`config.mk`:
```
export PLATFORM = asap7
export DESIGN_NAME = pll_lock_supervisor_flat
export DESIGN_NICKNAME = d
export VERILOG_FILES = /design/src/rtl/pll_lock_supervisor_if.sv /design/src/rtl/pll_lock_supervisor.sv /design/src/flat_wrapper.sv
export SDC_FILE = /design/constraint.sdc
export NUM_CORES = 1
export LEC_CHECK = 0
export BUFFER_PORTS_ARGS = -buffer_cell BUFx2_ASAP7_75t_R
export CAP_MARGIN = 20
export CORE_MARGIN = 2.5
export CORE_UTILIZATION = 60
export CORNER = BC
export CTS_CLUSTER_DIAMETER = 8
export CTS_CLUSTER_SIZE = 16
export DETAILED_ROUTE_END_ITERATION = 10
export PLACE_DENSITY = 0.9
export SLEW_MARGIN = 40
export SYNTH_ARGS = -nofsm -noshare
export SYNTH_HDL_FRONTEND = slang
export SYNTH_SLANG_ARGS = --single-unit
```
`constraint.sdc`:
```
# times in ps, capacitances in fF
create_clock -name clk -period 430 [get_ports clk]
set_input_delay 21.5 -clock clk [delete_from_list [all_inputs] [get_ports clk]]
set_output_delay 21.5 -clock clk [all_outputs]
set_load 2 [all_outputs]
```
`src/rtl/pll_lock_supervisor_if.sv`:
```
// Control/status bundle between the PLL lock supervisor and the clock-generator glue.
// master = supervisor side, slave = PLL/system side.
interface pll_lock_supervisor_if #(
    parameter int unsigned C_cnt_bits = 8
);
    logic                  locked_in;
    logic                  force_retry;
    logic                  clear_counts;
    logic                  pll_rst;
    logic                  sys_rst_n;
    logic                  ready;
    logic                  fail;
    logic [C_cnt_bits-1:0] retry_count;
    logic [C_cnt_bits-1:0] loss_count;

    modport master (
        input  locked_in, force_retry, clear_counts,
        output pll_rst, sys_rst_n, ready, fail, retry_count, loss_count
    );

    modport slave (
        output locked_in, force_retry, clear_counts,
        input  pll_rst, sys_rst_n, ready, fail, retry_count, loss_count
    );
endinterface

```
`src/rtl/pll_lock_supervisor.sv`:
```
// PLL reset sequencer: pulses pll_rst, waits for lock with timeout/retry, qualifies lock, then releases sys_rst_n.
// Latency: sys_rst_n rises C_sync_stages+C_stable_cycles+1 edges after locked_in rises (counting the sampling edge).
// No backpressure; all outputs are flops loaded from the next-state decode.
module pll_lock_supervisor #(
    parameter int unsigned C_sync_stages    = 2,
    parameter int unsigned C_pll_rst_cycles = 16,
    parameter int unsigned C_lock_timeout   = 65536,
    parameter int unsigned C_stable_cycles  = 1024,
    parameter int unsigned C_max_retries    = 0,
    parameter int unsigned C_cnt_bits       = 8
) (
    input  logic                   clk,
    input  logic                   rst_n,
    pll_lock_supervisor_if.master  bus
);
    localparam int unsigned MAX_A   = (C_pll_rst_cycles > C_lock_timeout) ? C_pll_rst_cycles : C_lock_timeout;
    localparam int unsigned CNT_MAX = (MAX_A > C_stable_cycles) ? MAX_A : C_stable_cycles;
    localparam int          CW      = $clog2(CNT_MAX);

    localparam logic [CW-1:0]         RST_LAST  = CW'(C_pll_rst_cycles - 1);
    localparam logic [CW-1:0]         WAIT_LAST = CW'(C_lock_timeout - 1);
    localparam logic [CW-1:0]         STAB_LAST = CW'(C_stable_cycles - 1);
    localparam logic [C_cnt_bits-1:0] CNT_SAT   = '1;

    typedef enum logic [2:0] {
        S_PLLRST = 3'd0,
        S_WAIT   = 3'd1,
        S_STABLE = 3'd2,
        S_RUN    = 3'd3,
        S_FAIL   = 3'd4
    } state_t;

    state_t                state, state_nxt;
    logic [CW-1:0]         cnt, cnt_nxt;
    logic [C_cnt_bits-1:0] retry_q, retry_nxt, retry_new;
    logic [C_cnt_bits-1:0] loss_q, loss_nxt;
    logic [C_sync_stages-1:0] sync_q;
    logic                  lock_s;
    logic                  pll_rst_q, sys_rst_n_q, ready_q, fail_q;

    assign lock_s = sync_q[C_sync_stages-1];

    always_ff @(posedge clk or negedge rst_n) begin
        if (!rst_n) begin
            sync_q      <= '0;
            state       <= S_PLLRST;
            cnt         <= '0;
            retry_q     <= '0;
            loss_q      <= '0;
            pll_rst_q   <= 1'b1;
            sys_rst_n_q <= 1'b0;
            ready_q     <= 1'b0;
            fail_q      <= 1'b0;
        end else begin
            sync_q      <= {sync_q[C_sync_stages-2:0], bus.locked_in};
            state       <= state_nxt;
            cnt         <= cnt_nxt;
            retry_q     <= retry_nxt;
            loss_q      <= loss_nxt;
            pll_rst_q   <= (state_nxt == S_PLLRST);
            sys_rst_n_q <= (state_nxt == S_RUN);
            ready_q     <= (state_nxt == S_RUN);
            fail_q      <= (state_nxt == S_FAIL);
        end
    end

    always_comb begin
        state_nxt = state;
        cnt_nxt   = cnt;
        retry_nxt = retry_q;
        loss_nxt  = loss_q;
        // A clear arriving with a timeout wins, and the fail decision sees the cleared value.
        retry_new = bus.clear_counts ? '0 : ((retry_q == CNT_SAT) ? retry_q : retry_q + 1'b1);

        case (state)
            S_PLLRST: begin
                if (cnt == RST_LAST) begin
                    state_nxt = S_WAIT;
                    cnt_nxt   = '0;
                end else begin
                    cnt_nxt = cnt + 1'b1;
                end
            end
            S_WAIT: begin
                if (lock_s) begin
                    state_nxt = S_STABLE;
                    cnt_nxt   = '0;
                end else if (cnt == WAIT_LAST) begin
                    retry_nxt = retry_new;
                    cnt_nxt   = '0;
                    if (C_max_retries != 0 && 32'(retry_new) >= C_max_retries) state_nxt = S_FAIL;
                    else                                                       state_nxt = S_PLLRST;
                end else begin
                    cnt_nxt = cnt + 1'b1;
                end
            end
            S_STABLE: begin
                if (!lock_s) begin
                    state_nxt = S_WAIT;
                    cnt_nxt   = '0;
                end else if (cnt == STAB_LAST) begin
                    state_nxt = S_RUN;
                    cnt_nxt   = '0;
                end else begin
                    cnt_nxt = cnt + 1'b1;
                end
            end
            S_RUN: begin
                if (!lock_s) begin
                    loss_nxt  = (loss_q == CNT_SAT) ? loss_q : loss_q + 1'b1;
                    state_nxt = S_PLLRST;
                    cnt_nxt   = '0;
                end
            end
            S_FAIL: begin
                state_nxt = S_FAIL;
            end
            default: begin
                state_nxt = S_PLLRST;
                cnt_nxt   = '0;
            end
        endcase

        if (bus.clear_counts) begin
            retry_nxt = '0;
            loss_nxt  = '0;
        end

        // Software restart overrides whatever the sequencer decided this cycle.
        if (bus.force_retry) begin
            state_nxt = S_PLLRST;
            cnt_nxt   = '0;
            retry_nxt = '0;
            loss_nxt  = bus.clear_counts ? '0 : loss_q;
        end
    end

    assign bus.pll_rst     = pll_rst_q;
    assign bus.sys_rst_n   = sys_rst_n_q;
    assign bus.ready       = ready_q;
    assign bus.fail        = fail_q;
    assign bus.retry_count = retry_q;
    assign bus.loss_count  = loss_q;
endmodule

```
`src/flat_wrapper.sv`:
```
// flat-port wrapper written by rule: the top's interface ports become plain ports
module pll_lock_supervisor_flat 
#(
    parameter int unsigned C_sync_stages    = 2,
    parameter int unsigned C_pll_rst_cycles = 16,
    parameter int unsigned C_lock_timeout   = 65536,
    parameter int unsigned C_stable_cycles  = 1024,
    parameter int unsigned C_max_retries    = 0,
    parameter int unsigned C_cnt_bits       = 8
)
  (clk, rst_n, bus_locked_in, bus_force_retry, bus_clear_counts, bus_pll_rst, bus_sys_rst_n, bus_ready, bus_fail, bus_retry_count, bus_loss_count);
  pll_lock_supervisor_if #(.C_cnt_bits(C_cnt_bits)) bus_i ();
  input  logic clk;
  input  logic rst_n;
  input wire logic [$bits(bus_i.locked_in)-1:0] bus_locked_in;
  input wire logic [$bits(bus_i.force_retry)-1:0] bus_force_retry;
  input wire logic [$bits(bus_i.clear_counts)-1:0] bus_clear_counts;
  output wire logic [$bits(bus_i.pll_rst)-1:0] bus_pll_rst;
  output wire logic [$bits(bus_i.sys_rst_n)-1:0] bus_sys_rst_n;
  output wire logic [$bits(bus_i.ready)-1:0] bus_ready;
  output wire logic [$bits(bus_i.fail)-1:0] bus_fail;
  output wire logic [$bits(bus_i.retry_count)-1:0] bus_retry_count;
  output wire logic [$bits(bus_i.loss_count)-1:0] bus_loss_count;
  assign bus_i.locked_in = bus_locked_in;
  assign bus_i.force_retry = bus_force_retry;
  assign bus_i.clear_counts = bus_clear_counts;
  assign bus_pll_rst = bus_i.pll_rst;
  assign bus_sys_rst_n = bus_i.sys_rst_n;
  assign bus_ready = bus_i.ready;
  assign bus_fail = bus_i.fail;
  assign bus_retry_count = bus_i.retry_count;
  assign bus_loss_count = bus_i.loss_count;
  pll_lock_supervisor #(.C_sync_stages(C_sync_stages), .C_pll_rst_cycles(C_pll_rst_cycles), .C_lock_timeout(C_lock_timeout), .C_stable_cycles(C_stable_cycles), .C_max_retries(C_max_retries), .C_cnt_bits(C_cnt_bits)) u_core (.clk(clk), .rst_n(rst_n), .bus(bus_i));
endmodule
```
=== Word-level counts from Yosys, hierarchy flattened ===
Cells that the tools add are included.

* Flip-flop bits (word level): 40
* Bits in latches: 0
* RAM bits: 0
* ROM bits: 0
* Word-level logic and storage cells: 65
* Memories kept: 0

* Add/subtract/negate cells: 3
* $mul: 0
* Divide/modulo/power cells: 0
* Magnitude comparators: 0
* Equal/unequal tests: 18
* Shifts and indexed selects: 0
* Mux-type cells: 28
* Bitwise gates (word level): 0
* Reductions and logical operators: 8

{| class="wikitable"
|+ Operators with widths
! cell !! count
|-
| $mux W16 || 7
|-
| $mux W8 || 12
|-
| $pmux W16 S5 || 1
|-
| $mux W3 || 7
|-
| $add A16 B1 Y16 const B || 1
|-
| $add A8 B1 Y8 const B || 2
|-
| $eq A16 B10 Y1 const B || 1
|-
| $eq A16 B16 Y1 const B || 1
|-
| $eq A16 B4 Y1 const B || 1
|-
| $eq A8 B8 Y1 const B || 2
|-
| $pmux W3 S5 || 1
|-
| $eq A3 B2 Y1 const B || 3
|-
| $ne A3 B3 Y1 const B || 3
|-
| $reduce_and A4 Y1 || 2
|-
| $eq A3 B3 Y1 const B || 2
|-
| $logic_not A3 Y1 || 2
|-
| $ne A2 B2 Y1 const B || 3
|-
| $reduce_bool A3 Y1 || 2
|-
| $eq A3 B1 Y1 const B || 1
|-
| $ne A2 B1 Y1 const B || 1
|-
| $reduce_and A2 Y1 || 1
|-
| $reduce_bool A2 Y1 || 1
|}

=== Longest topological paths before layout ===
Gate-level depths: netlist of the first run.

* Depth in word-level cells: 7
* Gate-level depth with buffers: 7
* Depth with buffers taken out: 5

=== Worst setup path after synthesis of the first run ===
Ideal clock, no wire load.

* Path type: reg-to-reg
* From: reg u_core.cnt[0]
* To: reg u_core.retry_q[0], in the netlist u_core.bus.retry_count[0]
* Data arrival time: 211.1 ps
* Data required time: 415.3 ps
* Slack: 204.2 ps
* Cell stages (with the launch flop): 8
* Buffers on the path: 2
* Clock period less this slack: 225.8 ps
* Cells stage by stage: DFFASRHQNx1 > OR4x1 > BUFx6f > OR3x2 > OR4x1 > BUFx3 > XNOR2x2 > AND2x2

* Cells in the longest elaborated chain, start to end: 3

{| class="wikitable"
|+ RTL lines
! item !! RTL line !! text
|-
| from (decl) || pll_lock_supervisor.sv:34 || <nowiki>logic [CW-1:0] cnt, cnt_nxt;</nowiki>
|-
| from (signal assigned) || pll_lock_supervisor.sv:57 || <nowiki>cnt <= cnt_nxt;</nowiki>
|-
| $eq A16 B16 Y1 || pll_lock_supervisor.sv:88 || <nowiki>end else if (cnt == WAIT_LAST) begin</nowiki>
|-
| $reduce_bool A3 Y1 (no source line) || n/a ||
|-
| $reduce_and A4 Y1 (no source line) || n/a ||
|-
| to (signal assigned) || pll_lock_supervisor.sv:58 || <nowiki>retry_q <= retry_nxt;</nowiki>
|-
| to (decl) || pll_lock_supervisor.sv:35 || <nowiki>logic [C_cnt_bits-1:0] retry_q, retry_nxt, retry_new;</nowiki>
|}

No other way between the ends.
A chain may end at the register's enable or synchronous reset.

=== Final worst setup path of the first run ===
Ends and elaborated chain as after synthesis.

==> out/results.txt, run 1 <==
status: finished clean
R2R setup slack: 174 ps
Via density: 6.80
fin. max-slew vios: 0
clock power share: 40.1%
Worst EP required: 457 ps
routed length on M3: 313 um
HP Class: in2reg
Most used DFF post-synth: DFFASRHQNx1
CTS Buffer Depth: 2
peak supply drop: 0.00115 V
launch point of the critical path: u_core.cnt[0]
die area: 159 um2
most frequent cell on the critical path: OR4x1
Clock Sinks: 39
worst reg2reg path endpoint: u_core.bus.retry_count[0]
CTS root buf: BUFx2
Total Power: 159 uW
Pwr Density: 4030 mW/mm2
fmax: 3910 MHz
Yosys Warn Count: 1
Die Wd: 12.6 um
Crit path arrival time: 283 ps
Avg Cell Area, Syn: 0.141 um2
htree depth: 2
Power Internal: 103 uW
switching pwr: 56.0 uW
Total Neg Setup Slack: 0 ps
max-cap violations: 0
crit start category: flop
layout cell share with drive strength beyond 1: 30.2%
Distinct cells, synth: 30
RSZ-0062 raised after global routing: no
Setup WS pre-CTS: 180 ps
CP peak stage delay: 59 ps
Post-Synthesis Cells: 247
Static Leak: 18.7 nW
Final nets: 313
worst slew pin tran: 148 ps
total wire length: 616 um
DR DRC count: 0
M2 wire length: 224 um
Logic pwr share: 9.6%
CP endpoint: u_core.bus.retry_count[0]
Congestion Overflow GR: 0
Clock Skew: 3.92 ps
Worst setup EP type: flop
post-detailed-route count of antenna-violating nets: 0
initial DRC count: 109
antenna cells: 0
Flop pwr share: 50.3%
relative slew slack: 53.6%
Pre-Repair DR Iteration Count: 4
clock-pin slew of the registers on the worst-case setup and hold paths: 27 ps
Initial Util: 63.1%
Worst-Skew Late Latency: 39 ps
CTS buffer count: 5
Netlist Area Pre-Place: 34.8 um2
Worst path slowest cell: DFFASRHQNx1
hold_ws: 2.19 ps
Switching Share: 35.3%
Rows: 27
R2R depth: 5
CTS tree: built
CORE AREA: 55.1 um2
number of global-route vias before repair: 2218
reg-to-reg critical path startpoint: u_core.cnt[0]
worst-path cell chain: OR4x1, OR3x2, OR4x1, XNOR2x2, AND2x2
post-route setup slack: 174 ps
largest area contributor in the netlist: DFFASRHQNx1
all-layer global routing usage: 4.71%
WL M4: 61 um
final critical-path share of the clock period: 59.5%
DP Wirelength: 450 um
area delta synth->final: 13.4%
largest net degree at the start of global routing: 40
Hold Vio Cnt, Final: 0
Yosys reg bits: 39
WL per Instance: 1.70 um
Vert. Die Dim: 12.6 um
critical path peak fanout: 10
via count: 2462
fin crit period: 256 ps
Setup-failing EPs final: 0
IO buf count: 24
gpl congestion: 0.554
share of the synthesized area in the top cell type: 42.5%
FFs w/ async S/R, synth: 100%
Seq/Total Area, Yosys: 42.5%
Setup CP Type: reg2reg
global-route wire length before repair: 1020 um
io pins: 25
largest cells by area after synthesis: DFFASRHQNx1, AO31x2, OA211x2
## per-stage QoR
step | util, % | area (um2) | std cells
finish | 71.6 | 39.5 | 362
global route | 71.6 | 39.5 | 362
CTS | 71.5 | 39.4 | 361
detailed placement | 70.1 | 38.7 | 351
global placement | 70.1 | 38.7 | 351
floorplan | - | 36.5 | 285
## how the worst min path moves through the flow
stage	from	endpoint	slack [ps]	depth (start not counted)
5_1_grt	bus_locked_in	u_core.sync_q[0]	0.9	3
3_5_place_dp	bus_locked_in	u_core.sync_q[0]	23	1
3_3_place_gp	bus_locked_in	u_core.sync_q[0]	23	1
4_1_cts	bus_locked_in	u_core.sync_q[0]	1	3
6_report	bus_locked_in	u_core.sync_q[0]	2	3
2_1_floorplan	rst_n	u_core.bus.pll_rst	-4	0
## power groups by stage
stage | clock network, mW | registers [mW] | logic [mW]
finish | 0.0637 | 0.0799 | 0.0152
global route | 0.0685 | 0.0800 | 0.0163
CTS | 0.0642 | 0.0799 | 0.0149
detailed placement | 0 | 0.0826 | 0.0143
global placement | 0 | 0.0825 | 0.0142
floorplan | 0 | 0.0824 | 0.0106
## final cells by class
class | instances | area, um2
Multi-Input combinational cell | 151 | 16.9
Fill cell | 281 | 15.7
Sequential cell | 39 | 14.8
Timing Repair Buffer | 28 | 2.04
Inverter | 44 | 1.94
Tie cell | 39 | 1.71
Tap cell | 54 | 1.57
Clock buffer | 6 | 0.437
Clock inverter | 1 | 0.0729
## layer usage
metal  part of all wire (%)  global-route usage, %
M7                        0                      0
M6                        0                      0
M5                      2.6                   1.18
M4                      9.9                   1.92
M3                       51                   9.26
M2                       36                   10.5
## Yosys cell counts, types with 6 or more instances
| library cell | instances |
|---|---|
| OR3x1 | 14 |
| INVx1 | 43 |
| OR2x2 | 6 |
| AOI21x1 | 7 |
| NOR2x1 | 10 |
| OA211x2 | 20 |
| OAI21x1 | 9 |
| NAND2x1 | 8 |
| AO21x1 | 9 |
| AO31x2 | 10 |
| BUFx2 | 6 |
| AND3x1 | 8 |
| DFFASRHQNx1 | 39 |
| OA21x2 | 11 |
| OR4x1 | 14 |
## kinds of logic (layout without fill, tap and decap cells)
logic type	Yosys count	in the layout	share of synthesized area, %
and+or+nand+nor	80	80	22.1
AOI/OAI and AO/OA	68	68	25.1
xor gates and xnor gates	3	3	1.38
buffers and inverters	56	79	8.84
other	1	39	0.126
DFF	39	39	42.5
## worst max-delay path: cells and delay by family (launching register included)
family	cells	cell delay (ps)
XOR/XNOR	1	29
flip-flops	1	59
AND/OR/NAND/NOR	4	154
## what timing repair did
| action | in CTS | in global routing |
|---|---|---|
| setup buffers | 0 | 0 |
| endpoints found under the hold margin | 2 | 4 |
| hold buffers | 3 | 1 |
| gates resized for setup | 0 | 0 |
## layout by cell type (no fill, tap or decap), drive strengths merged, types with 7 or more instances in the layout
master / netlist / layout
OAI21: 9 / 9
AOI21: 7 / 7
BUF: 12 / 34
DFFASRHQN: 39 / 39
AND3: 9 / 9
OR4: 16 / 16
OA21: 11 / 11
NAND2: 8 / 8
AO31: 10 / 10
NOR2: 10 / 10
OR3: 15 / 15
AO21: 9 / 9
TIEHI: 1 / 39
OA211: 20 / 20
INV: 44 / 45
## state kept, by name (all words and copies together), names as in the netlist
signal	flops
u_core.cnt	16
u_core.bus.loss_count	8
u_core.bus.retry_count	8
u_core.state	2
u_core.sync_q	2
u_core.bus.fail	1
u_core.bus.pll_rst	1
u_core.bus.sys_rst_n	1
Power figures use the tool's default switching activity.
==> inputs of run 2 (changes only) <==
--- a/config.mk
+++ b/config.mk
@@ -5,6 +5,7 @@
 export SDC_FILE = /design/constraint.sdc
 export NUM_CORES = 1
 export LEC_CHECK = 0
+export ABC_AREA = 1
 export BUFFER_PORTS_ARGS = -buffer_cell BUFx2_ASAP7_75t_R
 export CAP_MARGIN = 20
 export CORE_MARGIN = 2.5
==> constraint.sdc (replaced) <==
# times in ps, capacitances in fF
create_clock -name clk -period 240 [get_ports clk]
set_input_delay 12 -clock clk [delete_from_list [all_inputs] [get_ports clk]]
set_output_delay 12 -clock clk [all_outputs]
set_load 2 [all_outputs]
==> run 2 against run 1 <==
Synthesized area up 15%. Die area increased by 8.9%. Combinational power grew 130%. Power grew 110%. Clock power increased by 130%. Global-route usage grew 0.055 points. Worst setup slack got worse by 150 ps. Worst hold slack improved by 0.45 ps. Clock skew is 0.42 ps higher. Sequential share of layout area is 5.5 points lower. Clock-buffer cell count is 1 higher. Sequential power rose by 79%. Critical path type unchanged. Largest cell class unchanged.
==> out/results.txt, run 2 <==
top cells by count, synth: NAND2x1, INVx1, DFFASRHQNx1, NOR2x1, AOI21x1
relative slew slack: 60.6% (+7.0 points)
gpl congestion: 0.578 (+4.3%)
xor and xnor area share after synthesis: 4.81% (+3.4 points)
all-layer global routing usage: 4.77% (+0.055 points)
max-cap violations: 0 (unchanged)
post-detailed-route count of antenna-violating nets: 0 (unchanged)
initial DRC count: 57 (-48%)
setup bufs post-CTS: 0 (unchanged)
final critical-path share of the clock period: 91.8% (+32 points)
fin crit period: 220 ps (-35.8 ps)
max FFs per register: 16 (unchanged)
largest net degree at the start of global routing: 40 (unchanged)
CTS Buffer Depth: 2 (unchanged)
count leader, synth: NAND2x1
RSZ-0062 raised after global routing: no
crit start category: flop
Seq/Total Area, Yosys: 37.0% (-5.5 points)
clock-pin slew of the registers on the worst-case setup and hold paths: 28 ps (about the same)
Yosys reg bits: 39 (unchanged)
CORE AREA: 63.4 um2 (+15%)
total wire length: 662 um (+7.5%)
die area: 173 um2 (+8.9%)
largest family of logic cells by synthesized area: simple AND/OR/NAND/NOR gates
HP Class: in2async
Total Neg Setup Slack: 0 ps (unchanged)
Static Leak: 23.1 nW (+24%)
Pwr Density: 7070 mW/mm2 (+76%)
Netlist Area Pre-Place: 40.0 um2 (+15%)
critical path peak fanout: 6 (-4)
Post-Synthesis Cells: 305 (+23%)
fmax: 4540 MHz (+16%)
M3 Track Usage GR: 10.8% (+1.6 points)
R2R depth: 9 (+4)
DR DRC count: 0 (unchanged)
FFs w/ async S/R, synth: 100% (unchanged)
largest cells by area after synthesis: DFFASRHQNx1, NAND2x1, NOR2x1
M2 wire length: 231 um (+3.1%)
io pins: 25 (unchanged)
area delta synth->final: 15.5%
number of global-route vias before repair: 2473 (+11%)
GR Layer Usage M4: 1.22% (-0.70 points)
complex-gate fraction of the synthesized area: 14.6% (-11 points)
Worst EP required: 276 ps (-181 ps)
Adder-Cell Fraction of Synth Area: 0% (unchanged)
Rows: 29 (+7.4%)
WL M4: 46 um (-25%)
Yosys Warn Count: 1 (unchanged)
Initial Util: 63.1% (-0.067 points)
WL per Instance: 1.51 um (-11%)
CTS buffer count: 5 (unchanged)
Hold Vio Cnt, Final: 0 (unchanged)
R2R setup slack: 20 ps (-154 ps)
Distinct cells, synth: 29 (-3.3%)
htree depth: 2 (unchanged)
Pre-Repair DR Iteration Count: 2 (-2)
GR Layer Usage M2: 9.89% (-0.62 points)
Die Wd: 13.2 um (+4.4%)
fin. max-slew vios: 0 (unchanged)
peak supply drop: 0.00240 V (+110%)
routed length on M3: 376 um (+20%)
DP Wirelength: 512 um (+14%)
Vert. Die Dim: 13.2 um (+4.4%)
share of the synthesized area in the top cell type: 37.0% (-5.5 points)
IO buf count: 24 (unchanged)
layout cell share with drive strength beyond 1: 21.1% (-9.1 points)
CTS root buf: BUFx2
Via density: 6.01 (-12%)
Total Power: 327 uW (+110%)
Crit path arrival time: 256 ps (-27 ps)
antenna cells: 0 (unchanged)
Most used DFF post-synth: DFFASRHQNx1
Worst-Skew Late Latency: 40 ps (about the same)
simple-gate share of the synthesized area: 36.1% (+14 points)
Worst setup EP type: flop
status: finished clean
CTS tree: built
Avg Cell Area, Syn: 0.131 um2 (-6.9%)
via count: 2631 (+6.9%)
Congestion Overflow GR: 0 (unchanged)
Final nets: 384 (+23%)
Setup CP Type: reg2reg
largest area contributor in the netlist: DFFASRHQNx1
Biggest register: u_core.cnt
most common cell after layout, fill and taps aside: NAND2x1
Clock Skew: 4.34 ps (+0.417 ps)
most frequent cells in the layout: NAND2x1, INVx1, DFFASRHQNx1, TIEHIx1, BUFx2
Setup-failing EPs final: 0 (unchanged)
worst slew pin tran: 126 ps (-22.3 ps)
global-route wire length before repair: 1130 um (+11%)
Clock Sinks: 39 (unchanged)
Most Crowded Layer GR: M3
## run 2: changes by cell type after synthesis, moves of 7 or more
| cell | previous run | this run |
|---|---|---|
| INVx1 | 43 | 50 |
| XOR2x2 | 0 | 10 |
| OA21x2 | 11 | 2 |
| OAI21x1 | 9 | 18 |
| OR3x1 | 14 | 1 |
| NAND2x1 | 8 | 63 |
| NAND3x1 | 0 | 13 |
| AO31x2 | 10 | 0 |
| NOR2x1 | 10 | 31 |
| OA211x2 | 20 | 2 |
| AOI21x1 | 7 | 19 |
| OR4x1 | 14 | 1 |
## run 2: cell families (layout without fill, tap and decap cells)
| family | count (synthesis) | in the layout |
|---|---|---|
| buffers and inverters | 59 | 96 |
| AND/OR/NAND/NOR | 143 | 143 |
| XOR/XNOR | 12 | 12 |
| AO/OA/AOI/OAI | 51 | 51 |
| other | 1 | 39 |
| flip-flops | 39 | 39 |
## run 2: critical path, cell delays in order, from the launching register on
cell	delay (ps)
DFFASRHQNx1	60
NOR2x2	19
NAND2x2	14
NOR2x2	16
NAND2x2	23
NOR2x2	14
NAND2x1	17
OAI21x1	23
NAND2x1	17
NAND2x1	8
## run 2: report_power, final
group	internal [mW]	switching, mW	total [mW]
logic	0.00818	0.0269	0.0351
registers	0.141	0.00248	0.143
clock network	0.0644	0.0841	0.148
## run 2: area by class of cell
cell class / instances / area, um2
clock buffer: 7 / 0.671
clock inverter: 1 / 0.0875
fill: 325 / 17.2
inverter: 52 / 2.30
multi-input combinational: 206 / 22.2
sequential: 39 / 14.8
tap: 58 / 1.69
tie: 39 / 1.71
timing repair buffer: 36 / 2.74
## run 2: path summary, 6_finish.rpt
path	startpoint	end
max	u_core.cnt[4]	u_core.bus.retry_count[5]
min	rst_n	u_core.sync_q[0]
max reg2reg	u_core.cnt[4]	u_core.bus.retry_count[5]
min reg2reg	u_core.sync_q[0]	u_core.sync_q[1]
max in group asynchronous	rst_n	u_core.bus.pll_rst
min in group clk	bus_locked_in	u_core.sync_q[0]
## run 2: metrics by stage
step / hold WS, ps / setup slack [ps] / cell area, um2 / cells / utilization [%]
finish: 2.64 / 19.8 / 46.2 / 438 / 72.8
global placement: 13.2 / 29.7 / 44.8 / 422 / 70.7
global route: 2.83 / 8.61 / 46.2 / 438 / 72.8
CTS: 0.394 / 22.6 / 46.1 / 437 / 72.7
floorplan: -13.8 / 29.0 / 41.7 / 343 / -
detailed placement: 13.5 / 26.3 / 44.8 / 422 / 70.7
## run 2: routing by layer
metal / vias to the layer above / part of all wire [%]
M1: 1054 / -
M2: 1441 / 35
M3: 114 / 57
M4: 22 / 6.9
M5: 0 / 1.2
M6: 0 / 0
M7: - / 0
## run 2: repair_timing
item	4_1_cts	5_1_grt
hold buffers	7	1
resized for setup	0	0
endpoints found under the setup margin	0	0
endpoints found under the hold margin	42	1
